<file path="src/rtl/button_evt_pkg.sv">
// Purpose: shared event encoding and width helpers for the button event decoder.
// Latency: n/a (types and constant functions only).
// Backpressure: n/a.
//
// Contents:
//   evt_type_e : 2-bit event type carried in the top bits of an event code
//   clog2      : ceiling log2 used to size counters and index fields
//   cw         : clog2 clamped to at least 1 bit, for register widths
package button_evt_pkg;

  typedef enum logic [1:0] {
    EVT_NONE    = 2'b00,
    EVT_PRESS   = 2'b01,
    EVT_RELEASE = 2'b10,
    EVT_LONG    = 2'b11
  } evt_type_e;

  function automatic int clog2(input int v);
    int r;
    r = 0;
    for (int i = 0; i < 31; i++) begin
      if ((1 << i) < v) r = i + 1;
    end
    return r;
  endfunction

  function automatic int cw(input int v);
    return (clog2(v) > 0) ? clog2(v) : 1;
  endfunction

endpackage

</file>
<file path="src/rtl/button_debounce_ch.sv">
// Purpose: one button channel: 2-FF synchroniser, polarity fix, debounce, pulse generation.
// Latency: pin edge to level_o/press_o/release_o = 2 + DEBOUNCE_CYCLES cycles;
//   long_o fires LONG_CYCLES cycles after press_o.
// Backpressure: none; pulses are single-cycle and never wait.
//
// Ports:
//   clk_i, rst_i   clock, async active-high reset
//   pin_i          raw asynchronous button pin
//   level_o        debounced pressed state, 1 = pressed
//   press_o        1-cycle pulse on level rise
//   release_o      1-cycle pulse on level fall
//   long_o         1-cycle pulse once per press after LONG_CYCLES held
module button_debounce_ch
  import button_evt_pkg::*;
#(
  parameter int DEBOUNCE_CYCLES = 1000000,
  parameter int LONG_CYCLES     = 100000000,
  parameter int ACTIVE_LOW      = 0
) (
  input  logic clk_i,
  input  logic rst_i,
  input  logic pin_i,
  output logic level_o,
  output logic press_o,
  output logic release_o,
  output logic long_o
);

  localparam int   DW   = cw(DEBOUNCE_CYCLES);
  localparam int   LW   = cw(LONG_CYCLES);
  localparam logic IDLE = (ACTIVE_LOW != 0);

  logic          meta_q, sync_q;
  logic          pressed;
  logic [DW-1:0] deb_q, deb_d;
  logic [LW-1:0] hold_q, hold_d;
  logic          level_q, level_d;
  logic          press_q, press_d;
  logic          release_q, release_d;
  logic          long_q, long_d;
  logic          done_q, done_d;
  logic          toggle;

  // Synchroniser resets to the idle pin value so reset never looks like a press.
  always_ff @(posedge clk_i or posedge rst_i) begin
    if (rst_i) begin
      meta_q <= IDLE;
      sync_q <= IDLE;
    end else begin
      meta_q <= pin_i;
      sync_q <= meta_q;
    end
  end

  assign pressed = sync_q ^ IDLE;

  always_comb begin
    deb_d     = deb_q;
    level_d   = level_q;
    press_d   = 1'b0;
    release_d = 1'b0;
    hold_d    = hold_q;
    done_d    = done_q;
    long_d    = 1'b0;
    toggle    = 1'b0;

    // Any cycle where the synchronised value agrees with level restarts the count.
    if (pressed == level_q) begin
      deb_d = '0;
    end else if (deb_q == DW'(DEBOUNCE_CYCLES - 1)) begin
      deb_d     = '0;
      level_d   = ~level_q;
      toggle    = 1'b1;
      press_d   = ~level_q;
      release_d = level_q;
    end else begin
      deb_d = deb_q + DW'(1);
    end

    // Hold counter saturates at LONG_CYCLES-1; done_q limits long_o to once per press.
    if (toggle && !level_q) begin
      hold_d = '0;
      done_d = 1'b0;
    end else if (level_q && !toggle) begin
      if (hold_q == LW'(LONG_CYCLES - 1)) begin
        if (!done_q) begin
          long_d = 1'b1;
          done_d = 1'b1;
        end
      end else begin
        hold_d = hold_q + LW'(1);
      end
    end
  end

  always_ff @(posedge clk_i or posedge rst_i) begin
    if (rst_i) begin
      deb_q     <= '0;
      hold_q    <= '0;
      level_q   <= 1'b0;
      press_q   <= 1'b0;
      release_q <= 1'b0;
      long_q    <= 1'b0;
      done_q    <= 1'b0;
    end else begin
      deb_q     <= deb_d;
      hold_q    <= hold_d;
      level_q   <= level_d;
      press_q   <= press_d;
      release_q <= release_d;
      long_q    <= long_d;
      done_q    <= done_d;
    end
  end

  assign level_o   = level_q;
  assign press_o   = press_q;
  assign release_o = release_q;
  assign long_o    = long_q;

endmodule

</file>
<file path="src/rtl/sync_fifo.sv">
// Purpose: small generic single-clock FIFO, power-of-two depth, pointers wrap naturally.
// Latency: one cycle from push to pop_vld_o; head is visible combinationally.
// Backpressure: push ignored while full (full is registered state, so a pop in the
//   same cycle does not open a slot); head held stable until pop_rdy_i.
//
// Ports:
//   clk_i, rst_i             clock, async active-high reset
//   push_vld_i, push_dat_i   write request and data
//   full_o                   FIFO holds DEPTH entries
//   pop_rdy_i                consumer takes the head entry
//   pop_vld_o, pop_dat_o     FIFO non-empty, head entry (0 when empty)
module sync_fifo
  import button_evt_pkg::*;
#(
  parameter int WIDTH = 8,
  parameter int DEPTH = 4
) (
  input  logic             clk_i,
  input  logic             rst_i,
  input  logic             push_vld_i,
  input  logic [WIDTH-1:0] push_dat_i,
  output logic             full_o,
  input  logic             pop_rdy_i,
  output logic             pop_vld_o,
  output logic [WIDTH-1:0] pop_dat_o
);

  localparam int AW  = cw(DEPTH);
  localparam int CNW = AW + 1;

  logic [WIDTH-1:0] mem_q [DEPTH];
  logic [AW-1:0]    wr_q;
  logic [AW-1:0]    rd_q;
  logic [CNW-1:0]   cnt_q;
  logic             do_push;
  logic             do_pop;

  assign full_o    = (cnt_q == CNW'(DEPTH));
  assign pop_vld_o = (cnt_q != '0);
  assign do_push   = push_vld_i & ~full_o;
  assign do_pop    = pop_rdy_i & pop_vld_o;
  assign pop_dat_o = pop_vld_o ? mem_q[rd_q] : '0;

  always_ff @(posedge clk_i or posedge rst_i) begin
    if (rst_i) begin
      wr_q  <= '0;
      rd_q  <= '0;
      cnt_q <= '0;
      for (int i = 0; i < DEPTH; i++) mem_q[i] <= '0;
    end else begin
      if (do_push) begin
        mem_q[wr_q] <= push_dat_i;
        wr_q        <= wr_q + AW'(1);
      end
      if (do_pop) rd_q <= rd_q + AW'(1);
      cnt_q <= cnt_q + CNW'(do_push) - CNW'(do_pop);
    end
  end

endmodule

</file>
<file path="src/rtl/button_event_decoder.sv">
// Purpose: debounced button levels/pulses plus an encoded event queue.
// Latency: pin edge to pulse 2+DEBOUNCE_CYCLES; pulse to evt_valid_o 2 further cycles.
// Backpressure: evt_ready_i low holds the head; when the FIFO is full events wait in
//   per-button/per-type pending bits, and a repeat of a waiting event is dropped (sticky overflow).
//
// Ports:
//   clk_i, rst_i      clock, async active-high reset
//   button_i          raw asynchronous pins
//   level_o           debounced pressed state per button
//   press_pulse_o     1-cycle pulse on level rise
//   release_pulse_o   1-cycle pulse on level fall
//   long_pulse_o      1-cycle pulse after LONG_CYCLES of continuous press
//   evt_valid_o       event queue non-empty
//   evt_ready_i       consumer accepts head entry
//   evt_code_o        {type[1:0], button index}
//   evt_overflow_o    sticky, an event was dropped
module button_event_decoder
  import button_evt_pkg::*;
#(
  parameter int N_BUTTONS       = 2,
  parameter int DEBOUNCE_CYCLES = 1000000,
  parameter int LONG_CYCLES     = 100000000,
  parameter int ACTIVE_LOW      = 0,
  parameter int FIFO_DEPTH      = 4
) (
  input  logic                            clk_i,
  input  logic                            rst_i,
  input  logic [N_BUTTONS-1:0]            button_i,
  output logic [N_BUTTONS-1:0]            level_o,
  output logic [N_BUTTONS-1:0]            press_pulse_o,
  output logic [N_BUTTONS-1:0]            release_pulse_o,
  output logic [N_BUTTONS-1:0]            long_pulse_o,
  output logic                            evt_valid_o,
  input  logic                            evt_ready_i,
  output logic [2+clog2(N_BUTTONS)-1:0]   evt_code_o,
  output logic                            evt_overflow_o
);

  localparam int IW     = clog2(N_BUTTONS);
  localparam int CODE_W = 2 + IW;
  localparam int NP     = 3 * N_BUTTONS;

  // Pending bit layout: index 3*b + t, t = 0 press, 1 release, 2 long. Scanning
  // from bit 0 upward gives lowest button first, then press < release < long.
  logic [NP-1:0]     evt_new;
  logic [NP-1:0]     pend_q, pend_d;
  logic [NP-1:0]     grant;
  logic              ovf_q, ovf_d;
  logic              fifo_full;
  logic              push_vld;
  logic [CODE_W-1:0] push_dat;
  logic [1:0]        ty;

  for (genvar b = 0; b < N_BUTTONS; b++) begin : g_ch
    button_debounce_ch #(
      .DEBOUNCE_CYCLES (DEBOUNCE_CYCLES),
      .LONG_CYCLES     (LONG_CYCLES),
      .ACTIVE_LOW      (ACTIVE_LOW)
    ) u_ch (
      .clk_i     (clk_i),
      .rst_i     (rst_i),
      .pin_i     (button_i[b]),
      .level_o   (level_o[b]),
      .press_o   (press_pulse_o[b]),
      .release_o (release_pulse_o[b]),
      .long_o    (long_pulse_o[b])
    );
    assign evt_new[3*b+0] = press_pulse_o[b];
    assign evt_new[3*b+1] = release_pulse_o[b];
    assign evt_new[3*b+2] = long_pulse_o[b];
  end

  // Arbiter works only from registered pending bits and registered full; no bypass.
  always_comb begin
    grant    = '0;
    push_vld = 1'b0;
    push_dat = '0;
    ty       = EVT_NONE;
    if (!fifo_full) begin
      for (int i = 0; i < NP; i++) begin
        if (pend_q[i] && !push_vld) begin
          push_vld = 1'b1;
          grant[i] = 1'b1;
          ty       = (i % 3 == 0) ? EVT_PRESS : ((i % 3 == 1) ? EVT_RELEASE : EVT_LONG);
          push_dat = (CODE_W'(ty) << IW) | CODE_W'(i / 3);
        end
      end
    end
  end

  // A new event whose pending bit is still occupied (and not leaving) is lost.
  always_comb begin
    pend_d = (pend_q & ~grant) | evt_new;
    ovf_d  = ovf_q | (|(evt_new & pend_q & ~grant));
  end

  always_ff @(posedge clk_i or posedge rst_i) begin
    if (rst_i) begin
      pend_q <= '0;
      ovf_q  <= 1'b0;
    end else begin
      pend_q <= pend_d;
      ovf_q  <= ovf_d;
    end
  end

  assign evt_overflow_o = ovf_q;

  sync_fifo #(
    .WIDTH (CODE_W),
    .DEPTH (FIFO_DEPTH)
  ) u_fifo (
    .clk_i      (clk_i),
    .rst_i      (rst_i),
    .push_vld_i (push_vld),
    .push_dat_i (push_dat),
    .full_o     (fifo_full),
    .pop_rdy_i  (evt_ready_i),
    .pop_vld_o  (evt_valid_o),
    .pop_dat_o  (evt_code_o)
  );

endmodule

</file>
<file path="config.mk">
export PLATFORM = asap7
export DESIGN_NAME = button_event_decoder
export DESIGN_NICKNAME = d
export VERILOG_FILES = /design/src/rtl/button_evt_pkg.sv /design/src/rtl/button_debounce_ch.sv /design/src/rtl/sync_fifo.sv /design/src/rtl/button_event_decoder.sv
export SDC_FILE = /design/constraint.sdc
export NUM_CORES = 1
export LEC_CHECK = 0
export ABC_AREA = 1
export BUFFER_PORTS_ARGS = -buffer_cell BUFx2_ASAP7_75t_R
export CORE_ASPECT_RATIO = 1.5
export CORE_MARGIN = 1
export CORE_UTILIZATION = 55
export CORNER = WC
export CTS_CLUSTER_DIAMETER = 8
export CTS_CLUSTER_SIZE = 16
export DETAILED_ROUTE_END_ITERATION = 10
export HOLD_SLACK_MARGIN = 12.0
export PLACE_DENSITY = 0.74
export SLEW_MARGIN = 20
export SYNTH_ARGS = -nofsm -noshare
export SYNTH_HDL_FRONTEND = slang
export SYNTH_SLANG_ARGS = --single-unit
</file>
<file path="constraint.sdc">
# times in ps, capacitances in fF
create_clock -name clk_i -period 2100 [get_ports clk_i]
set_input_delay 210 -clock clk_i [delete_from_list [all_inputs] [get_ports clk_i]]
set_output_delay 210 -clock clk_i [all_outputs]
set_load 0.5 [all_outputs]
</file>
==> results of run 1 <==
-- cells in the final DEF, fill, tap and decap left out, types with 2 or more instances in the layout --
| cell | synthesis | routed |
|---|---|---|
| DFFASRHQNx1 | 134 | 134 |
| NAND3x2 | 5 | 5 |
| BUFx8 | 0 | 5 |
| OA21x2 | 9 | 9 |
| INVx1 | 159 | 157 |
| BUFx5 | 0 | 2 |
| BUFx10 | 0 | 16 |
| AO21x1 | 58 | 58 |
| XOR2x2 | 24 | 24 |
| OR2x2 | 2 | 2 |
| NOR2x2 | 19 | 19 |
| INVx4 | 0 | 5 |
| OR3x1 | 15 | 15 |
| NOR2x1 | 95 | 95 |
| NAND3x1 | 14 | 14 |
| NOR3x1 | 5 | 5 |
| NAND2x1 | 115 | 115 |
| TIEHIx1 | 1 | 134 |
| XNOR2x2 | 4 | 4 |
| AND3x1 | 70 | 70 |
| OR4x1 | 3 | 3 |
| AND4x1 | 10 | 10 |
| BUFx16f | 0 | 2 |
| BUFx2 | 13 | 21 |
| AOI21x1 | 41 | 41 |
| AND2x2 | 40 | 40 |
| INVx2 | 4 | 5 |
| OAI22x1 | 2 | 2 |
| NAND2x2 | 9 | 9 |
| OAI21x1 | 82 | 82 |
-- synthesized netlist by cell type, types with 10 or more instances --
| cell type | count |
|---|---|
| NAND3x1 | 14 |
| DFFASRHQNx1 | 134 |
| AND2x2 | 40 |
| XOR2x2 | 24 |
| INVx1 | 159 |
| AND4x1 | 10 |
| AO21x1 | 58 |
| AND3x1 | 70 |
| NOR2x1 | 95 |
| BUFx2 | 13 |
| NOR2x2 | 19 |
| AOI21x1 | 41 |
| OR3x1 | 15 |
| OAI21x1 | 82 |
| NAND2x1 | 115 |
-- cell type report --
type	instances	area (um^2)
fillers	1266	85.06
tie cells	134	5.861
well taps	136	3.966
repair buffers	23	2.260
flip-flops and latches	134	50.80
multi-input cells	625	64.95
inverters	163	7.246
clock inverters	6	0.5249
clock buffers	24	4.389
-- per-stage QoR --
stage | std cells | hold WS, ps
after floorplan | 1081 | 67.23
after global placement | 1213 | 69.10
after detailed placement | 1213 | 69.36
after CTS | 1243 | 62.94
after global routing | 1245 | 65.49
final | 1245 | 62.85
-- state kept, by name, indices dropped and copies added, names as in the netlist --
register	flops
evt_overflow_o	1
g_ch.u_ch.deb_q	40
g_ch.u_ch.done_q	2
g_ch.u_ch.hold_q	54
g_ch.u_ch.level_o	2
g_ch.u_ch.long_o	2
g_ch.u_ch.meta_q	2
g_ch.u_ch.press_o	2
g_ch.u_ch.pressed	2
g_ch.u_ch.release_o	2
pend_q	6
u_fifo.cnt_q	3
u_fifo.mem_q	12
u_fifo.rd_q	2
u_fifo.wr_q	2
-- path summary, 6_finish.rpt --
| check | startpoint | end | slack, ps | depth (start not counted) |
|---|---|---|---|---|
| max in group asynchronous | rst_i | u_fifo.mem_q[0] | 1703 | 5 |
| hold reg to reg | g_ch[0].u_ch.meta_q | g_ch[0].u_ch.pressed | 63 | 1 |
| hold / removal | g_ch[0].u_ch.meta_q | g_ch[0].u_ch.pressed | 63 | 1 |
| min in group asynchronous | rst_i | g_ch[0].u_ch.deb_q[16] | 129 | 2 |
| setup reg to reg | g_ch[1].u_ch.deb_q[15] | g_ch[1].u_ch.hold_q[16] | 1537 | 11 |
| setup / recovery | u_fifo.rd_q[1] | evt_code_o[0] | 1460 | 5 |
-- routing by layer --
metal / up-vias / share of wire / track usage
M1: 3159 / - / -
M2: 4440 / 0.36 / 0.1716
M3: 222 / 0.58 / 0.1988
M4: 23 / 0.047 / 0.01904
M5: 0 / 0.014 / 0.01979
M6: 0 / 0 / 0
M7: - / 0 / 0
-- cells by family after synthesis --
kind of cell	count (synthesis)	share of synthesized area
buffers and inverters	188	0.07737
other	1	0.0003485
XOR/XNOR	28	0.03578
AND/OR/NAND/NOR	403	0.3151
AO/OA/AOI/OAI	194	0.1667
flip-flops	134	0.4047
-- critical path, stage by stage (launching register included) --
cell and delay, ps:
DFFASRHQNx1 116, INVx1 59, AO21x1 46, AO21x1 36
AOI21x1 18, BUFx2 30
-- power groups by stage --
stage               sequential, mW  combinational, mW  clock, mW
floorplan                   0.0377             0.0126          0
global placement            0.0379             0.0148          0
detailed placement          0.0380             0.0148          0
CTS                         0.0372             0.0148     0.0581
global route                0.0373             0.0161     0.0601
finish                      0.0371             0.0151     0.0573
==> impl_metrics.csv, run 1 <==
group,metric,value,unit
placed_design,dp_slack,1562,ps
global_routing,grt_usage,0.08486,
synthesis,netlist_area,125.5,um^2
worst_setup_path,crit_arrival,430,ps
finish,diodes,0,
routing,dr_wl_m4,92,um
routing,wl_per_cell,1.565,um
synthesis,ys_warn_count,1,
placed_design,gp_congestion,0.5489,
routing,drt-initial-drc-count,156,
timing,grt_setup_unrepaired,"false",
floorplan,die-width,14.33,um
timing,fin_ws,1460,ps
finish,layout.nets,1103,
clocking,cts_tree,"done",
floorplan,start_util,0.5577,
clocking,clockBufferDepth,2,
routing,num_vias,7844,
placed_design,dp_hpwl,1.466,mm
timing,finalSetupViolations,0,
synthesis,synthFlopType,"DFFASRHQNx1",
global_routing,grt_max_degree,86,
worst_setup_path,end_kind,"output pin",
timing,tightest_slew,211.6,ps
pwr,power_per_cell_area,782.2,nW/um^2
hold_path,hp-class,"register to register",
global_routing,first_global_vias,7518,
routing,vias_per_cell,6.300,
clocking,cts_setup_buffers,0,
timing,hold_viol_final,0,
synthesis,synth_top_cell_by_area,"DFFASRHQNx1",
synthesis,postSynthCellCount,948,
placed_design,io_buffers,17,
synthesis,synth-seq-cells,134,
clocking,cts_sinks,134,
run_status,outcome,"complete, no violations",
timing,tns,0,ps
synthesis,netlist.area_leader.share,0.4047,
pwr,p_leak,1487,nW
pwr,comb_power_share,0.138,
timing,finalCriticalPeriod,640.1,ps
pwr,totalPowerFinal,109.5,uW
clocking,holdBufCountCts,0,
floorplan,core,225.1,um^2
floorplan,die_height,20.50,um
worst_setup_path,crit_type,"register to output pin",
floorplan,fp-row-count,68,
routing,antenna_left,0,
routing,drt_drc_violations_left,0,
synthesis,ys_seq_area_frac,0.4047,
finish,syn2layout_area_growth,11.55,%
timing,worst_slew_margin_rel,0.3387,
clocking,clockRootBuffer,"BUFx4",
pwr,p_sw,32.03,uW
clocking,clock_latency,124,ps
synthesis,yosys-top-cells-area,"DFFASRHQNx1 (40%), NAND2x1 (8.0%), OAI21x1 (7.6%), NOR2x1 (6.6%), INVx1 (5.5%)",
worst_setup_path,cp-start-kind,"register",
placed_design,dpl_cell_area,134.4,um^2
clocking,h-tree-depth,4,
clocking,clkTransAtPathRegs,22,ps
timing,report.final.slew_viol_count,0,
pwr,ir_drop,0.4233,mV
timing,fmax,1562,MHz
routing,routed_wl,1.948,mm
routing,m2_length,700,um
floorplan,ios,18,
clocking,numCtsBuffers,17,
finish,postLayoutCellArea,140.0,um^2
worst_setup_path,worst_ep_required_time,1890,ps
synthesis,synthDistinctLibCells,32,
pwr,power_frac_clock,0.523,
clocking,post_cts_resize_count,0,
global_routing,grt_pass1_wl,3.314,mm
global_routing,grt_overflow,0,
routing,dr.pass1.iters,3,
pwr,pwr-share-seq,0.339,
timing,fin_crit_sh,0.3048,
synthesis,syn_area_per_cell,0.1324,um^2
pwr,p_int,75.98,uW
finish,fin_util,0.6221,
timing,finClkSkew,8.073,ps
worst_setup_path,path_max_fanout,7,
synthesis,async_reset_ff_frac,1.000,
routing,wl_m3,1.127,mm
flow_run,maxCapViolCount,0,
finish,drive_gt1_frac,0.1560,
floorplan,die-area,293.8,um^2
pwr,sw_frac_of_total,0.2925,
Power figures use the tool's default switching activity.
==> run 2: changes to the inputs <==
--- a/config.mk
+++ b/config.mk
@@ -5,7 +5,7 @@
 export SDC_FILE = /design/constraint.sdc
 export NUM_CORES = 1
 export LEC_CHECK = 0
-export ABC_AREA = 1
+export ABC_AREA = 0
 export BUFFER_PORTS_ARGS = -buffer_cell BUFx2_ASAP7_75t_R
 export CORE_ASPECT_RATIO = 1.5
 export CORE_MARGIN = 1
@@ -15,7 +15,7 @@
 export CTS_CLUSTER_SIZE = 16
 export DETAILED_ROUTE_END_ITERATION = 10
 export HOLD_SLACK_MARGIN = 12.0
-export PLACE_DENSITY = 0.74
+export PLACE_DENSITY = 0.77
 export SLEW_MARGIN = 20
 export SYNTH_ARGS = -nofsm -noshare
 export SYNTH_HDL_FRONTEND = slang
==> constraint.sdc (replaced) <==
# times in ps, capacitances in fF
create_clock -name clk_i -period 525 [get_ports clk_i]
set_input_delay 52.5 -clock clk_i [delete_from_list [all_inputs] [get_ports clk_i]]
set_output_delay 52.5 -clock clk_i [all_outputs]
set_load 0.5 [all_outputs]
==> run 2 against run 1 <==
Compared with the run above: hold slack lost 43 ps; largest cell class is now sequential cells; critical path depth grew 1; total power grew to 3.9 times the previous value; via count shrank 14%; area after synthesis shrank 19%; sequential cell count is the same; clock skew shrank 0.057 ps; non-clock buffer count grew 83; sequential share of layout area grew 5.9 points; clock-buffer cell count grew 2; synthesized cell count shrank 29%; die area shrank 17%; critical path type is now register to register.
==> impl_metrics.csv, run 2 <==
group,metric,value,unit
finish,syn2layout_area_growth,18.53,%
worst_setup_path,r2r_cells,6,
synthesis,synthFlopType,"DFFASRHQNx1",
pwr,comb_power_share,0.125,
finish,fin_util,0.6609,
global_routing,grt_overflow,0,
global_routing,grt_usage,0.09111,
floorplan,ios,18,
hold_path,hp-class,"primary input to register",
worst_setup_path,cp-start-kind,"register",
synthesis,synth-seq-cells,134,
clocking,cts_tree,"done",
placed_design,gp_congestion,0.5288,
synthesis,netlist.area_leader.share,0.4997,
routing,routed_wl,1.749,mm
synthesis,ys_warn_count,1,
routing,drt-initial-drc-count,81,
worst_setup_path,path_max_fanout,4,
timing,fin_crit_sh,0.9814,
pwr,p_leak,1289,nW
floorplan,die-width,13.10,um
timing,finalCriticalPeriod,515.2,ps
clocking,numCtsBuffers,17,
placed_design,dp_hpwl,1.256,mm
pwr,power_frac_clock,0.526,
routing,dr.pass1.iters,4,
floorplan,start_util,0.5575,
floorplan,fp-row-count,61,
finish,largest_register_ff_count,54,
finish,final_cell_mix,"DFFASRHQNx1 (134), TIEHIx1 (134), BUFx2 (105)",
routing,dr_wl_m4,109,um
floorplan,die_height,18.65,um
routing,drt_drc_violations_left,0,
synthesis,netlist_area,101.7,um^2
synthesis,synthDistinctLibCells,31,
pwr,p_sw,125.7,uW
finish,reg.largest.list,"g_ch.u_ch.hold_q x54, g_ch.u_ch.deb_q x40, u_fifo.mem_q x12",
synthesis,async_reset_ff_frac,1.000,
worst_setup_path,rr_startpoint,"g_ch[1].u_ch.deb_q[2]",
pwr,totalPowerFinal,430.6,uW
clocking,clockBufferDepth,2,
worst_setup_path,startpoint,"g_ch[1].u_ch.deb_q[2]",
finish,regMostFlops,"g_ch.u_ch.hold_q",
synthesis,yosys-top-cells-area,"DFFASRHQNx1 (50%), AND3x1 (5.3%), NAND2x1 (4.8%), OAI21x1 (4.7%), OR3x1 (3.9%)",
placed_design,io_buffers,17,
timing,hold_viol_final,0,
timing,fmax,1941,MHz
pwr,pwr-share-seq,0.349,
floorplan,core,182.3,um^2
timing,tightest_slew,173.7,ps
synthesis,postSynthCellCount,669,
timing,tns,0,ps
timing,fin_ws,9.761,ps
routing,num_vias,6763,
worst_setup_path,r2r_setup_slack,10,ps
synthesis,yosysMostFrequentCell,"DFFASRHQNx1",
global_routing,grt_pass1_wl,2.940,mm
routing,dr.max_layer_used,"M5",
synthesis,synth_top_cell_by_area,"DFFASRHQNx1",
placed_design,dp_slack,10.17,ps
floorplan,die-area,244.3,um^2
clocking,cts_sinks,134,
clocking,clock_latency,124,ps
clocking,clkTransAtPathRegs,23,ps
routing,wl_m3,1.017,mm
worst_setup_path,crit_arrival,606,ps
pwr,ir_drop,5.305,mV
global_routing,first_global_vias,6483,
worst_setup_path,end_kind,"register",
timing,finClkSkew,8.016,ps
worst_setup_path,r2r-end,"g_ch[1].u_ch.deb_q[17]",
routing,vias_per_cell,6.683,
pwr,p_int,303.6,uW
routing,wl_per_cell,1.728,um
worst_setup_path,worst_ep_required_time,616,ps
finish,postLayoutCellArea,120.5,um^2
timing,report.final.slew_viol_count,0,
worst_setup_path,crit_type,"register to register",
timing,worst_slew_margin_rel,0.4573,
routing,m2_length,597,um
finish,diodes,0,
worst_setup_path,crit_path_end,"g_ch[1].u_ch.deb_q[17]",
run_status,outcome,"complete, no violations",
pwr,power_per_cell_area,3573,nW/um^2
flow_run,maxCapViolCount,0,
synthesis,ys_seq_area_frac,0.4997,
global_routing,grt_max_degree,75,
pwr,sw_frac_of_total,0.2918,
placed_design,dpl_cell_area,113.6,um^2
synthesis,synth_common_cells,"DFFASRHQNx1 (134), AND3x1 (62), NAND2x1 (56)",
synthesis,syn_area_per_cell,0.1519,um^2
clocking,clockRootBuffer,"BUFx4",
timing,finalSetupViolations,0,
finish,drive_gt1_frac,0.3045,
routing,antenna_left,0,
clocking,h-tree-depth,4,
finish,layout.nets,882,
run 2: kinds of logic after synthesis:
| kind of cell | share of synthesized area |
|---|---|
| AND/OR/NAND/NOR | 0.2698 |
| flip-flops | 0.4997 |
| XOR/XNOR | 0.04274 |
| other | 0.0004303 |
| AO/OA/AOI/OAI | 0.1282 |
| buffers and inverters | 0.05909 |
run 2: power by group through the flow:
stage | clock, mW | sequential (mW) | combinational [mW]
after global placement | 0 | 0.153 | 0.0501
after CTS | 0.228 | 0.150 | 0.0523
final | 0.226 | 0.150 | 0.0540
after detailed placement | 0 | 0.153 | 0.0510
after floorplan | 0 | 0.150 | 0.0446
after global routing | 0.237 | 0.151 | 0.0571
run 2: critical path: stages, from the launching register on:
cell         delay [ps]
DFFASRHQNx1          96
OR5x2                95
OR5x2                90
OR4x1                74
OR4x1                65
BUFx2                41
AOI21x1              19
run 2: per-stage QoR:
stage | hold WS, ps | cells
2_1_floorplan | 33.64 | 802
3_3_place_gp | 59.51 | 960
3_5_place_dp | 59.46 | 960
4_1_cts | 15.81 | 1004
5_1_grt | 13.73 | 1012
6_report | 19.68 | 1012
run 2: worst min path at each step:
stage                      from             endpoint  cells after the start
finish              evt_ready_i       u_fifo.rd_q[0]                      4
global route        evt_ready_i       u_fifo.rd_q[0]                      4
CTS                 evt_ready_i       u_fifo.rd_q[0]                      4
detailed placement  button_i[1]  g_ch[1].u_ch.meta_q                      1
global placement    button_i[0]  g_ch[0].u_ch.meta_q                      1
floorplan           button_i[0]  g_ch[0].u_ch.meta_q                      0
run 2: layout make-up:
| type | count | area, um^2 |
|---|---|---|
| sequential | 134 | 50.80 |
| timing repair buffer | 106 | 8.384 |
| tap | 122 | 3.558 |
| inverter | 49 | 2.202 |
| tie | 134 | 5.861 |
| clock inverter | 6 | 0.4957 |
| multi-input combinational | 435 | 44.80 |
| fill | 895 | 61.83 |
| clock buffer | 26 | 4.389 |
run 2: what timing repair did:
| item | in CTS | in global routing |
|---|---|---|
| endpoints found under the setup margin | 0 | 5 |
| hold endpoints to repair | 77 | 6 |
| hold buffers | 12 | 2 |
| resized for setup | 0 | 1 |
| setup buffers | 0 | 4 |
run 2: layer usage:
| layer | global-route usage | up-vias |
|---|---|---|
| M7 | 0 | - |
| M5 | 0.02306 | 0 |
| M6 | 0 | 0 |
| M1 | - | 2587 |
| M2 | 0.1882 | 3876 |
| M3 | 0.2071 | 279 |
| M4 | 0.02385 | 21 |
==> run 3: changes to the inputs <==
--- a/config.mk
+++ b/config.mk
@@ -15,7 +15,7 @@
 export CTS_CLUSTER_SIZE = 16
 export DETAILED_ROUTE_END_ITERATION = 10
 export HOLD_SLACK_MARGIN = 12.0
-export PLACE_DENSITY = 0.77
+export PLACE_DENSITY = 0.74
 export SLEW_MARGIN = 20
 export SYNTH_ARGS = -nofsm -noshare
 export SYNTH_HDL_FRONTEND = slang
==> constraint.sdc (replaced) <==
# times in ps, capacitances in fF
create_clock -name clk_i -period 500 [get_ports clk_i]
set_input_delay 50 -clock clk_i [delete_from_list [all_inputs] [get_ports clk_i]]
set_output_delay 50 -clock clk_i [all_outputs]
set_load 0.5 [all_outputs]
==> run 3 against run 2 <==
Compared with the run above: the flow now finishes with violations (negative setup slack); combinational power rose by 13%; global-route usage rose by 0.14 points; non-clock buffer count rose by 35; core utilization rose by 1.7 points; register-to-register slack got worse by 25 ps; wire length rose by 0.69%; die area did not move; cell area rose by 2.6%; final cell count rose by 3.5%; sequential share of layout area fell by 1.1 points; fmax barely moved.
==> impl_metrics.csv, run 3 (synthesis gave the netlist of run 2 again) <==
group,metric,value,unit
finish,fillerInstances,925,
timing,finalCriticalPeriod,515.2,ps
timing,tightest_slew,226.2,ps
finish,syn2layout_area_growth,21.59,%
global_routing,grt_usage,0.09248,
clocking,clkTransAtPathRegs,22,ps
floorplan,ios,18,
routing,wl_per_cell,1.682,um
placed_design,io_buffers,17,
routing,vias_per_cell,6.587,
finish,drive_gt1_frac,0.3362,
floorplan,die-width,13.10,um
finish,regMostFlops,"g_ch.u_ch.hold_q",
timing,fin_ws,-15.22,ps
routing,num_vias,6897,
finish,fin_util,0.6779,
routing,antenna_left,0,
placed_design,dp_slack,-13.09,ps
worst_setup_path,crit_path_end,"g_ch[1].u_ch.deb_q[18]",
clocking,clockRootBuffer,"BUFx4",
clocking,clockBufferDepth,2,
finish,diodes,0,
floorplan,core,182.3,um^2
routing,routed_wl,1.761,mm
clocking,numCtsBuffers,17,
clocking,h-tree-depth,4,
global_routing,grt_overflow,0,
pwr,power_per_cell_area,3813,nW/um^2
timing,fmax,1941,MHz
hold_path,hp-class,"primary input to asynchronous set/reset pin",
timing,report.final.slew_viol_count,0,
pwr,totalPowerFinal,471.2,uW
worst_setup_path,crit_type,"register to register",
timing,finalSetupViolations,3,
worst_setup_path,r2r-end,"g_ch[1].u_ch.deb_q[18]",
routing,drt-initial-drc-count,105,
finish,reg.largest.list,"g_ch.u_ch.hold_q x54, g_ch.u_ch.deb_q x40, u_fifo.mem_q x12",
run_status,violations,"negative setup slack",
placed_design,gp_congestion,0.5397,
finish,layout.nets,917,
timing,grt_setup_unrepaired,"true",
timing,worst_slew_margin_rel,0.2932,
clocking,cts_sinks,134,
run_status,outcome,"complete, but fails checks",
placed_design,dp_hpwl,1.295,mm
worst_setup_path,end_kind,"register",
worst_setup_path,crit_arrival,607,ps
worst_setup_path,rr_startpoint,"g_ch[1].u_ch.deb_q[0]",
timing,finClkSkew,8.823,ps
pwr,p_leak,1365,nW
routing,drt_drc_violations_left,0,
flow_run,maxCapViolCount,0,
clocking,clock_latency,125,ps
global_routing,grt_max_degree,75,
floorplan,start_util,0.5575,
worst_setup_path,path_max_fanout,4,
floorplan,die-area,244.3,um^2
worst_setup_path,cp-start-kind,"register",
worst_setup_path,r2r_cells,6,
floorplan,die_height,18.65,um
worst_setup_path,worst_ep_required_time,592,ps
finish,largest_register_ff_count,54,
timing,hold_viol_final,0,
timing,fin_crit_sh,1.030,
clocking,cts_tree,"done",
floorplan,fp-row-count,61,
worst_setup_path,r2r_setup_slack,-15,ps
global_routing,first_global_vias,6718,
worst_setup_path,startpoint,"g_ch[1].u_ch.deb_q[0]",
finish,final_cell_mix,"DFFASRHQNx1 (134), TIEHIx1 (134), BUFx2 (132)",
pwr,ir_drop,5.107,mV
global_routing,grt_pass1_wl,2.985,mm
routing,dr.pass1.iters,3,
run 3: cell types whose count changed in the layout (fill, tap and decap cells not counted), moves of 2 or more:
cell and change:
BUFx10 +3, OR3x1 -2, OR3x2 +2, BUFx6f +5, BUFx16f -2, BUFx3 +4
BUFx2 +27
run 3: how the worst min path moves through the flow:
stage | from | slack, ps | cells past startpoint | endpoint
after CTS | evt_ready_i | 14 | 4 | u_fifo.rd_q[0]
after detailed placement | button_i[1] | 58 | 1 | g_ch[1].u_ch.meta_q
after global routing | rst_i | 12 | 4 | g_ch[0].u_ch.press_o
final | rst_i | 22 | 4 | g_ch[0].u_ch.press_o
after global placement | button_i[1] | 57 | 1 | g_ch[1].u_ch.meta_q
after floorplan | button_i[0] | 31 | 0 | g_ch[0].u_ch.meta_q
run 3: layout make-up:
class | count | area (um^2) | share of cell area
Inverter | 49 | 2.216 | 0.01793
Tap cell | 122 | 3.558 | 0.02878
Tie cell | 134 | 5.861 | 0.04742
Sequential cell | 134 | 50.80 | 0.4110
Clock buffer | 28 | 5.030 | 0.04070
Multi-Input combinational cell | 435 | 44.98 | 0.3639
Timing Repair Buffer | 141 | 10.82 | 0.08753
Clock inverter | 4 | 0.3353 | 0.002713
run 3: critical path, cell delays in order, from the launching register on:
cell	delay, ps
DFFASRHQNx1	94
OR5x2	99
OR5x2	91
OR4x1	71
OR4x1	69
OAI21x1	19
OA211x2	40
run 3: through the flow:
stage	cells	cell area (um^2)	setup TNS (ps)	hold slack (ps)
floorplan	802	108.1	-1073	31.14
global placement	993	116.3	-27.83	57.11
detailed placement	993	116.3	-59.26	57.54
CTS	1040	122.8	-39.80	14.03
global route	1047	123.6	-95.92	11.89
finish	1047	123.6	-39.40	22.02
run 3: layer usage:
layer	wire, um	track usage	share of wire
M2	601	0.1874	0.34
M4	102	0.02152	0.058
M7	0	0	0
M3	1027	0.2131	0.58
M6	0	0	0
M5	29	0.02605	0.016
run 3: what timing repair did:
item / CTS / global route
pin swaps: 5 / 16
setup buffers: 3 / 6
hold endpoints to repair: 77 / 1
gates resized for setup: 3 / 6
setup endpoints to repair: 19 / 24
hold buffers: 12 / 1
run 3: power breakdown:
part	leakage, nW	internal, mW	switching (mW)
Clock	106	0.162	0.0941
Sequential	247	0.148	0.00534
Combinational	1010	0.0291	0.0309
Total	1360	0.340	0.130
